## src/rtl/alu_exec_unit.sv

```systemverilog
// Execute-stage ALU: single-cycle logic/arith ops, bit-serial shifts, valid/ready on both sides.
// Results are registered and held in DONE until downstream accepts them.
module alu_exec_unit #(
    parameter int WIDTH   = 32,
    parameter int SHAMT_W = 5
) (
    input  logic               clk,
    input  logic               rst_n,
    input  logic               in_valid,
    output logic               in_ready,
    input  logic [3:0]         aluop_in,
    input  logic [WIDTH-1:0]   op_a,
    input  logic [WIDTH-1:0]   op_b,
    output logic               out_valid,
    input  logic               out_ready,
    output logic [WIDTH-1:0]   result,
    output logic               zero,
    output logic               illegal
);

    localparam logic [3:0] OP_AND = 4'b0000;
    localparam logic [3:0] OP_OR  = 4'b0001;
    localparam logic [3:0] OP_ADD = 4'b0010;
    localparam logic [3:0] OP_SUB = 4'b0110;
    localparam logic [3:0] OP_SLT = 4'b0111;
    localparam logic [3:0] OP_NOR = 4'b1100;
    localparam logic [3:0] OP_SLL = 4'b1000;
    localparam logic [3:0] OP_SRL = 4'b1001;
    localparam logic [3:0] OP_SRA = 4'b1010;

    typedef enum logic [1:0] {
        S_IDLE  = 2'd0,
        S_SHIFT = 2'd1,
        S_DONE  = 2'd2
    } state_t;

    state_t               state_q, state_d;
    logic [3:0]           op_q, op_d;
    logic [WIDTH-1:0]     work_q, work_d;
    logic [SHAMT_W-1:0]   cnt_q, cnt_d;
    logic [WIDTH-1:0]     result_q, result_d;
    logic                 zero_q, zero_d;
    logic                 illegal_q, illegal_d;

    logic                 load;
    logic [WIDTH-1:0]     res_val;
    logic [SHAMT_W-1:0]   shamt;

    function automatic logic [WIDTH-1:0] shift1(input logic [3:0] op, input logic [WIDTH-1:0] val);
        case (op)
            OP_SLL:  shift1 = {val[WIDTH-2:0], 1'b0};
            OP_SRL:  shift1 = {1'b0, val[WIDTH-1:1]};
            default: shift1 = {val[WIDTH-1], val[WIDTH-1:1]};
        endcase
    endfunction

    assign in_ready  = rst_n & (state_q == S_IDLE);
    assign out_valid = (state_q == S_DONE);
    assign result    = result_q;
    assign zero      = zero_q;
    assign illegal   = illegal_q;
    assign shamt     = op_b[SHAMT_W-1:0];

    always_comb begin
        state_d   = state_q;
        op_d      = op_q;
        work_d    = work_q;
        cnt_d     = cnt_q;
        illegal_d = illegal_q;
        load      = 1'b0;
        res_val   = '0;

        case (state_q)
            S_IDLE: begin
                if (in_valid && in_ready) begin
                    op_d      = aluop_in;
                    illegal_d = 1'b0;
                    state_d   = S_DONE;
                    load      = 1'b1;
                    case (aluop_in)
                        OP_AND: res_val = op_a & op_b;
                        OP_OR:  res_val = op_a | op_b;
                        OP_ADD: res_val = op_a + op_b;
                        OP_SUB: res_val = op_a - op_b;
                        OP_SLT: res_val = {{(WIDTH-1){1'b0}}, ($signed(op_a) < $signed(op_b))};
                        OP_NOR: res_val = ~(op_a | op_b);
                        OP_SLL, OP_SRL, OP_SRA: begin
                            // First shift happens on the accept edge so latency equals shamt.
                            if (shamt == '0) begin
                                res_val = op_a;
                            end else if (shamt == SHAMT_W'(1)) begin
                                res_val = shift1(aluop_in, op_a);
                            end else begin
                                load    = 1'b0;
                                work_d  = shift1(aluop_in, op_a);
                                cnt_d   = shamt - SHAMT_W'(1);
                                state_d = S_SHIFT;
                            end
                        end
                        default: begin
                            res_val   = '0;
                            illegal_d = 1'b1;
                        end
                    endcase
                end
            end
            S_SHIFT: begin
                if (cnt_q == SHAMT_W'(1)) begin
                    load    = 1'b1;
                    res_val = shift1(op_q, work_q);
                    cnt_d   = '0;
                    state_d = S_DONE;
                end else begin
                    work_d = shift1(op_q, work_q);
                    cnt_d  = cnt_q - SHAMT_W'(1);
                end
            end
            S_DONE: begin
                if (out_ready) begin
                    state_d = S_IDLE;
                end
            end
            default: state_d = S_IDLE;
        endcase

        result_d = load ? res_val : result_q;
        zero_d   = load ? (res_val == '0) : zero_q;
    end

    always_ff @(posedge clk or negedge rst_n) begin
        if (!rst_n) begin
            state_q   <= S_IDLE;
            op_q      <= '0;
            work_q    <= '0;
            cnt_q     <= '0;
            result_q  <= '0;
            zero_q    <= 1'b0;
            illegal_q <= 1'b0;
        end else begin
            state_q   <= state_d;
            op_q      <= op_d;
            work_q    <= work_d;
            cnt_q     <= cnt_d;
            result_q  <= result_d;
            zero_q    <= zero_d;
            illegal_q <= illegal_d;
        end
    end

endmodule
```

## config.mk

```make
export PLATFORM = asap7
export DESIGN_NAME = alu_exec_unit
export DESIGN_NICKNAME = d
export VERILOG_FILES = /design/src/rtl/alu_exec_unit.sv
export SDC_FILE = /design/constraint.sdc
export NUM_CORES = 1
export LEC_CHECK = 0
export BUFFER_PORTS_ARGS = -buffer_cell BUFx2_ASAP7_75t_R
export CORE_UTILIZATION = 45
export CORNER = WC
export CTS_CLUSTER_DIAMETER = 50
export DETAILED_ROUTE_END_ITERATION = 6
export GPL_TIMING_DRIVEN = 0
export PLACE_DENSITY = 0.74
export SYNTH_ARGS = -nofsm -noshare
export SYNTH_HDL_FRONTEND = slang
export SYNTH_SLANG_ARGS = --single-unit
```

## constraint.sdc

```tcl
# times in ps, capacitances in fF
create_clock -name clk -period 1820 [get_ports clk]
set_clock_uncertainty 15 [all_clocks]
set_input_delay 91 -clock clk [delete_from_list [all_inputs] [get_ports clk]]
set_output_delay 91 -clock clk [all_outputs]
set_load 0.5 [all_outputs]
```

# [Yosys cells after proc, flatten, opt, wreduce, memory -nomap -nowiden]
# Index checks and enable logic that the tools add are counted.
[classes] reduce_logical=12 mul=0 muxes=34 div_mod_pow=0 n_bitwise=4 magnitude_cmp=1 shift=0 n_eq_ne=21 add_sub_neg=4
[ops] operator="32-bit two-way mux" n=9
[ops] operator="32-bit one-hot mux with 2 select lines" n=4
[ops] operator="32-bit one-hot mux with 7 select lines" n=1
[ops] operator="32-bit adder" n=1
[ops] operator="32-bit AND" n=1
[ops] operator="32-bit logical NOT" n=1
[ops] operator="32-bit < comparator" n=1
[ops] operator="32-bit NOT" n=1
[ops] operator="32-bit bitwise OR" n=1
[ops] operator="32-bit subtractor" n=1
[ops] operator="5-bit two-way mux" n=5
[ops] operator="4-bit == test, second input constant" n=6
[ops] operator="2-bit two-way mux" n=6
[ops] operator="5-bit by 1-bit == test with 1-bit output, second input constant" n=2
[ops] operator="5-bit one-hot mux with 2 select lines" n=1
[ops] operator="5-bit by 1-bit subtractor with 5-bit output, second input constant" n=2
[ops] operator="9-bit OR reduction" n=1
[ops] operator="4-bit by 3-bit == test with 1-bit output, second input constant" n=2
[ops] operator="2-bit != test, second input constant" n=4
[ops] operator="1-bit two-way mux" n=6
[ops] operator="2-bit by 1-bit != test with 1-bit output, second input constant" n=3
[ops] operator="2-bit one-hot mux with 3 select lines" n=1
[ops] operator="6-bit AND reduction" n=1
[ops] operator="5-bit logical NOT" n=1
[ops] operator="14 further kinds" n=14
[word_totals] out_inout_bits=36 register_bits=77 latchBits=0 ramBits=0 wordCells=83 mem_bits_ro=0 in_bits=72 memories=0

# [Longest topological paths before layout]
# Gate-level depths: netlist of the first run.
[depth] depth_word=8 depth_mapped=24

# [Least setup slack after synthesis of the first run]
# Ideal clock, no wire load.
[synth_path] path_kind="input port to flip-flop" startpoint="input op_b[1]" endpoint="register zero_q, in the netlist zero" required_ps=1772.0 slack_ps=737.1 setup_time_ps=33.0 arrival_ps=1034.9 cell_stages=23 path_buffers=2 cell_sequence="BUFx2 > OA21x2 > AO222x2 > OA211x2 > OA21x2 > OA21x2 > OA211x2 > OA21x2 > OA21x2 > OA21x2 > FAx1 > INVx1 > AND5x1 > AO221x1 > NAND2x1 > AND3x1 > AND4x1 > AND4x1 > AND5x1 > AND4x1 > AND4x1 > AO32x1 > BUFx3"
[synth_between] elab_chain_cells=7 word_cells_on_any_way=19 cone_classes="add/sub: 2; order compare: 1; eq/ne: 1; mux: 10; bitwise: 3; reduce/logical: 2"
[synth_lines] item="start, declared" line="13" text="input logic [WIDTH-1:0] op_b,"
[synth_lines] item="parallel branches: the longest is 7 deep, another holds 32-bit subtractor"
[synth_lines] item="end signal, assigned" line="145" text="zero_q <= zero_d;"
[synth_lines] item="end, declared" line="42" text="logic zero_q, zero_d;"
# Parallel ways; which one is timed is not known.
# A chain may end at the register's enable or synchronous reset.

# [Worst setup path after layout of the first run]
# Same ends and word-level chain as after synthesis.

==> impl_metrics.yaml, run 1 <==
min_path:
  holdPathStages: 3
  hp-class: "primary input to flop"
  hp-start: "out_ready"
  hold_end: "state_q[1]$_DFFE_PN0P_"
pwr:
  seqPwrFrac: 0.300
  combPwrFrac: 0.603
  clkPwrFrac: 0.097
  ir_drop_mv: 0.728
  p_sw_w: 0.000116
  switching_share: 0.425
  power.density_nw_per_um2: 1470
  power.total_w: 0.000273
  p_int_w: 0.000155
  power_leakage_nw: 2020
synth:
  avgSynthCellArea_um2: 0.114
  synth_most_common_cell: "AO21x1"
  ys_ff_latch: 77
  syn_inst: 1483
  synth-main-ff-cell: "DFFASRHQNx1"
  synth.distinct_cells: 47
  synthArstFlopShare: 1.00
  synth-seq-area-share: 0.173
  yosys_warnings: 1
  synth_top_cell_by_area: "DFFASRHQNx1"
  synthTopCellsByArea: "DFFASRHQNx1 (17%), AO21x1 (10%), AND2x2 (7.6%)"
  syn_area_um2: 169
  yosys.area.top_type_share: 0.173
  yosys-top-cells-count: "AO21x1 (198), AND2x2 (147), INVx1 (141)"
timing:
  slew_viol_final: 0
  fin_crit_sh: 0.619
  rsz0062_at_grt: "false"
  hold_violations: 0
  relSlewSlack: 0.593
  tns_ps: 0
  worst_slack_ps: 693
  final.min_clock_period_ps: 1127
  worst_hold_slack_ps: 7.78
  finalSetupViolations: 0
  timing.fmax_mhz: 888
  worst_pin_slew_ps: 130
drt:
  drc_errors: 0
  drt-pass1-iter-count: 4
  vias: 15608
  viasPerCell: 8.61
  drt_iter0_drc: 487
  ant_nets: 0
  routed_wl_um: 5190
  wl_per_cell_um: 2.86
floorplan:
  core_um2: 370
  ioPinCount: 108
  core.rowCount: 71
  die_h_um: 21.4
  dieArea_um2: 456
  die_w_um: 21.4
  start_util: 0.456
critical_path:
  cpMaxStageDelayCell: "AO222x2"
  r2r_slack_ps: 970
  timing.rr.end: "zero$_DFFE_PN0P_"
  cp_cell_sequence: "BUFx2, BUFx2, OA21x2, AO222x2, OA211x2, OA21x2, OA21x2, OA211x2, OA21x2, OA21x2, OA21x2, FAx1, INVx1, AND5x1, AO221x1, NAND2x1, AND3x1, AND4x1, AND4x1, AND5x1, AND4x1, AND4x1, AO32x1, BUFx3"
  cp.buffers_inverters: 4
  criticalPathCategory: "primary input to flop"
  worstSetupStartpointType: "primary input"
  worst_path_largest_cell_delay_ps: 72
  cp.arrival_ps: 1180
  rr_startpoint: "state_q[0]$_DFFE_PN0P_"
  cpLargestDelayFamily: "compound AO/OA/AOI/OAI gates"
  crit_top_cell: "OA21x2"
  reg2reg_depth: 13
  worstSetupEndpointType: "flop"
  cp.required_ps: 1873
  critPathMaxFanout: 10
clock_tree:
  cts_tree: "built"
  h-tree-depth: 3
  clkSinkCount: 77
  numCtsBuffers: 9
  clk_pin_slew_ps: 43
  post_cts_resized: 0
  clk_latency_ps: 98
  cts_root_buffer: "BUFx4"
  cts_buffer_depth: 2
finish:
  seq_area_um2: 29.2
  final_nets: 1740
  multi_input_area_um2: 124
  fillCellCount: 2037
  layout-drive-gt1-share: 0.404
  n_antenna_cell: 0
  area_delta_synth_final_pct: 10.0
  fin_area_um2: 185
global_routing:
  grt_use_total: 0.131
  grt_max_degree: 38
  grt_overflow: 0
  grt_pass1_vias: 13248
  grt_pass1_wl_um: 7500
placed_design:
  dp_hpwl_um: 4220
  place_area_um2: 183
  numPortBuffers: 90
  dp_worst_setup_slack_ps: 595
  place_congestion: 0.660
job:
  drv_cap: 0
outcome:
  outcome: "complete, no violations"
worst min-delay path, cell delays in order:
cell,delay (ps)
BUFx2,19
INVx1,9
AO21x1,29
sequential cells by signal, indices dropped and copies added (netlist names):
register,count
work_q,32
state_q,2
result,32
cnt_q,5
zero,1
illegal,1
op_q,4
timing repair:
action / 4_1_cts / 5_1_grt
setup buffers: 0 / 0
hold buffers: 3 / 0
endpoints found under the hold margin: 9 / 0
stage by stage:
stage | util | cells
final | 0.502 | 1812
after detailed placement | 0.496 | 1793
after floorplan | - | 1559
after CTS | 0.502 | 1812
after global placement | 0.494 | 1791
after global routing | 0.502 | 1812
cells by family (layout without fill, tap and decap cells):
logic type,count (synthesis),count (layout),share of synthesized area
buffers and inverters,260,371,0.0928
AO/OA/AOI/OAI,544,544,0.369
AND/OR/NAND/NOR,475,475,0.254
other,1,77,0.000259
flip-flops,77,77,0.173
XOR/XNOR,67,67,0.0642
adder cells (fa/ha/maj),59,59,0.0472
worst max path at each step:
stage	from	endpoint	slack, ps	cells past startpoint
2_1_floorplan	op_b[1]	zero$_DFFE_PN0P_	737	23
3_3_place_gp	op_b[1]	zero$_DFFE_PN0P_	594	24
3_5_place_dp	op_b[1]	zero$_DFFE_PN0P_	595	24
4_1_cts	op_b[1]	zero$_DFFE_PN0P_	695	24
5_1_grt	op_b[1]	zero$_DFFE_PN0P_	671	24
6_report	op_b[1]	zero$_DFFE_PN0P_	693	24
layout by cell type (no fill, tap or decap), types with 15 or more instances in the layout:
| cell type | Yosys | layout |
|---|---|---|
| NOR2x1 | 38 | 38 |
| AO32x1 | 16 | 16 |
| AND3x1 | 71 | 71 |
| AOI221x1 | 19 | 19 |
| OR2x2 | 43 | 43 |
| AO221x1 | 47 | 47 |
| AO22x1 | 29 | 29 |
| DFFASRHQNx1 | 77 | 77 |
| MAJx2 | 56 | 56 |
| AND4x1 | 24 | 24 |
| AO21x1 | 198 | 198 |
| AND2x2 | 147 | 147 |
| NAND2x1 | 92 | 92 |
| AOI22x1 | 15 | 15 |
| OA211x2 | 64 | 64 |
| OA21x2 | 53 | 53 |
| TIEHIx1 | 1 | 77 |
| INVx1 | 141 | 141 |
| AOI21x1 | 39 | 39 |
| BUFx2 | 98 | 190 |
| XOR2x2 | 35 | 35 |
| OAI21x1 | 38 | 38 |
| XNOR2x2 | 26 | 26 |
| OR3x1 | 36 | 36 |
area by class of cell:
| type | count | area share |
|---|---|---|
| plain buffers | 117 | 0.0505 |
| clock buffers | 9 | 0.00495 |
| clock inverters | 7 | 0.00550 |
| inverters | 143 | 0.0339 |
| multi-input cells | 1145 | 0.667 |
| flip-flops and latches | 77 | 0.157 |
| well taps | 142 | 0.0223 |
| tie cells | 77 | 0.0182 |
| repair buffers | 95 | 0.0402 |
power by group through the flow:
| stage | sequential [W] | clock [W] | combinational [W] |
|---|---|---|---|
| after floorplan | 0.0000801 | 0 | 0.000131 |
| after global placement | 0.0000827 | 0 | 0.000161 |
| after detailed placement | 0.0000827 | 0 | 0.000163 |
| after CTS | 0.0000817 | 0.0000262 | 0.000163 |
| after global routing | 0.0000832 | 0.0000275 | 0.000172 |
| final | 0.0000820 | 0.0000265 | 0.000165 |
layer usage:
layer / GRT usage / share of wire / wire (um) / vias up
M7: 0 / 0 / 0 / -
M6: 0 / 0.00058 / 3 / 0
M5: 0.0273 / 0.032 / 165 / 2
M4: 0.0494 / 0.17 / 894 / 195
M3: 0.265 / 0.47 / 2460 / 1494
M2: 0.297 / 0.32 / 1670 / 8347
M1: - / - / - / 5570
Power figures use the tool's default switching activity.
==> run 2, diff against run 1 <==
Settings changed: PLACE_DENSITY 0.74 to 0.76.
Clock period 1820 ps to 930 ps, I/O delays scaled along.
==> impl_metrics.yaml, run 2 (synthesis gave the netlist of run 1 again) <==
outcome:
  outcome: "finished with violations"
  violations: "negative setup slack"
timing:
  worst_hold_slack_ps: 3.78
  worst_pin_slew_ps: 134
  worst_slack_ps: -19.2
  finalSetupViolations: 1
  rsz0062_at_grt: "true"
  fin_crit_sh: 1.02
  relSlewSlack: 0.580
  hold_violations: 0
  timing.fmax_mhz: 1050
  slew_viol_final: 0
  final.min_clock_period_ps: 949
drt:
  vias: 15795
  ant_nets: 0
  drc_errors: 0
  viasPerCell: 8.59
  routed_wl_um: 5200
  drt-pass1-iter-count: 4
  wl_per_cell_um: 2.83
  drt_iter0_drc: 485
critical_path:
  worst_path_largest_cell_delay_ps: 70
  worstSetupStartpointType: "primary input"
  r2r_slack_ps: 99
  worstSetupEndpointType: "flop"
  reg2reg_depth: 12
  cpMaxStageDelayCell: "AO222x2"
  cpLargestDelayFamily: "compound AO/OA/AOI/OAI gates"
  cp.buffers_inverters: 3
  critPathMaxFanout: 3
  cp_cell_sequence: "BUFx12f, INVx4, OA21x2, AO222x2, OA211x2, OA21x2, OA21x2, OA211x2, OA21x2, OA21x2, OA21x2, FAx1, INVx1, AND5x1, AO221x1, NAND2x1, AND3x2, AND4x1, AND4x1, AND5x1, AND4x1, AND4x1, AO32x1"
  timing.rr.end: "zero$_DFFE_PN0P_"
  rr_startpoint: "state_q[0]$_DFFE_PN0P_"
  crit_top_cell: "OA21x2"
  criticalPathCategory: "primary input to flop"
  cp.arrival_ps: 1002
  cp.required_ps: 983
min_path:
  holdPathStages: 4
  hp-start: "op_b[3]"
  hp-class: "primary input to flop"
  hold_end: "cnt_q[3]$_DFFE_PN0P_"
finish:
  finalCoreUtilization: 0.512
  final_common_cell: "BUFx2"
  fin_area_um2: 189
  fillCellCount: 1967
  seq_area_um2: 29.2
  final_cell_mix: "BUFx2 (205), AO21x1 (198), AND2x2 (147)"
  multi_input_area_um2: 124
  layout-drive-gt1-share: 0.417
  area_delta_synth_final_pct: 12.3
  n_antenna_cell: 0
  final_nets: 1766
clock_tree:
  clk_latency_ps: 98
  clkSinkCount: 77
  cts_tree: "built"
  cts_buffer_depth: 2
  clk_pin_slew_ps: 44
  h-tree-depth: 3
  numCtsBuffers: 9
  cts_root_buffer: "BUFx4"
floorplan:
  start_util: 0.456
  core.rowCount: 71
  dieArea_um2: 456
  die_h_um: 21.4
  core_um2: 370
  die_w_um: 21.4
  ioPinCount: 108
pwr:
  power.density_nw_per_um2: 2840
  power.total_w: 0.000538
  ir_drop_mv: 1.13
  power_leakage_nw: 2090
placed_design:
  numPortBuffers: 90
  place_area_um2: 184
  place_congestion: 0.674
  dp_hpwl_um: 4210
job:
  drv_cap: 0
global_routing:
  grt_pass1_wl_um: 7660
  grt_use_total: 0.133
  grt_overflow: 0
  grt_max_degree: 41
  grt_pass1_vias: 13663
[run 2: cell types whose count changed in the layout (fill, tap and decap cells not counted), sizes merged]
cell	before	now
BUF	221	247
CKINVDC	1	3
INV	149	147
[run 2: where the power goes]
part	internal, W	switching (W)	total (W)
clock	0.0000183	0.0000337	0.0000520
sequential	0.000129	0.0000311	0.000161
combinational	0.000158	0.000165	0.000325
[run 2: worst max-delay path by stage]
| stage | from | end | slack, ps | cells after the start |
|---|---|---|---|---|
| after floorplan | op_b[2] | zero$_DFFE_PN0P_ | -90 | 23 |
| after global placement | op_a[1] | zero$_DFFE_PN0P_ | -232 | 24 |
| after detailed placement | op_a[1] | zero$_DFFE_PN0P_ | -231 | 24 |
| after CTS | op_a[2] | zero$_DFFE_PN0P_ | -18 | 23 |
| after global routing | op_a[2] | zero$_DFFE_PN0P_ | -25 | 23 |
| final | op_a[2] | zero$_DFFE_PN0P_ | -19 | 23 |
[run 2: metal layers]
metal / wire (um) / track usage / vias to the layer above
M2: 1660 / 0.305 / 8412
M7: 0 / 0 / -
M3: 2470 / 0.275 / 1574
M1: - / - / 5621
M4: 877 / 0.0378 / 184
M6: 5 / 0 / 0
M5: 185 / 0.0289 / 4
[run 2: final cells by class]
cell class / instances / share of cell area
Tap cell: 142 / 0.0219
Inverter: 143 / 0.0341
Tie cell: 77 / 0.0178
Buffer: 110 / 0.0472
Sequential cell: 77 / 0.154
Multi-Input combinational cell: 1145 / 0.654
Clock buffer: 9 / 0.00485
Clock inverter: 7 / 0.00755
Timing Repair Buffer: 128 / 0.0585
[run 2: tightest hold or removal path, delay by kind of cell]
| kind | cells | cell delay (ps) |
|---|---|---|
| AOI/OAI and AO/OA | 2 | 52 |
| buffers and inverters | 1 | 26 |
| and+or+nand+nor | 1 | 18 |
[run 2: per-stage QoR]
step           std cells  worst slack (ps)  TNS, ps
5_1_grt             1838             -25.3    -25.3
2_1_floorplan       1559             -89.5    -89.5
3_5_place_dp        1793              -231     -231
4_1_cts             1834             -17.8    -17.8
3_3_place_gp        1791              -232     -232
6_report            1838             -19.2    -19.2
[run 2: repair_timing]
item / 4_1_cts / 5_1_grt
setup buffers: 18 / 5
endpoints found under the setup margin: 1 / 1
pin swaps: 21 / 9
endpoints found under the hold margin: 45 / 0
hold buffers: 13 / 0
resized for setup: 40 / 11
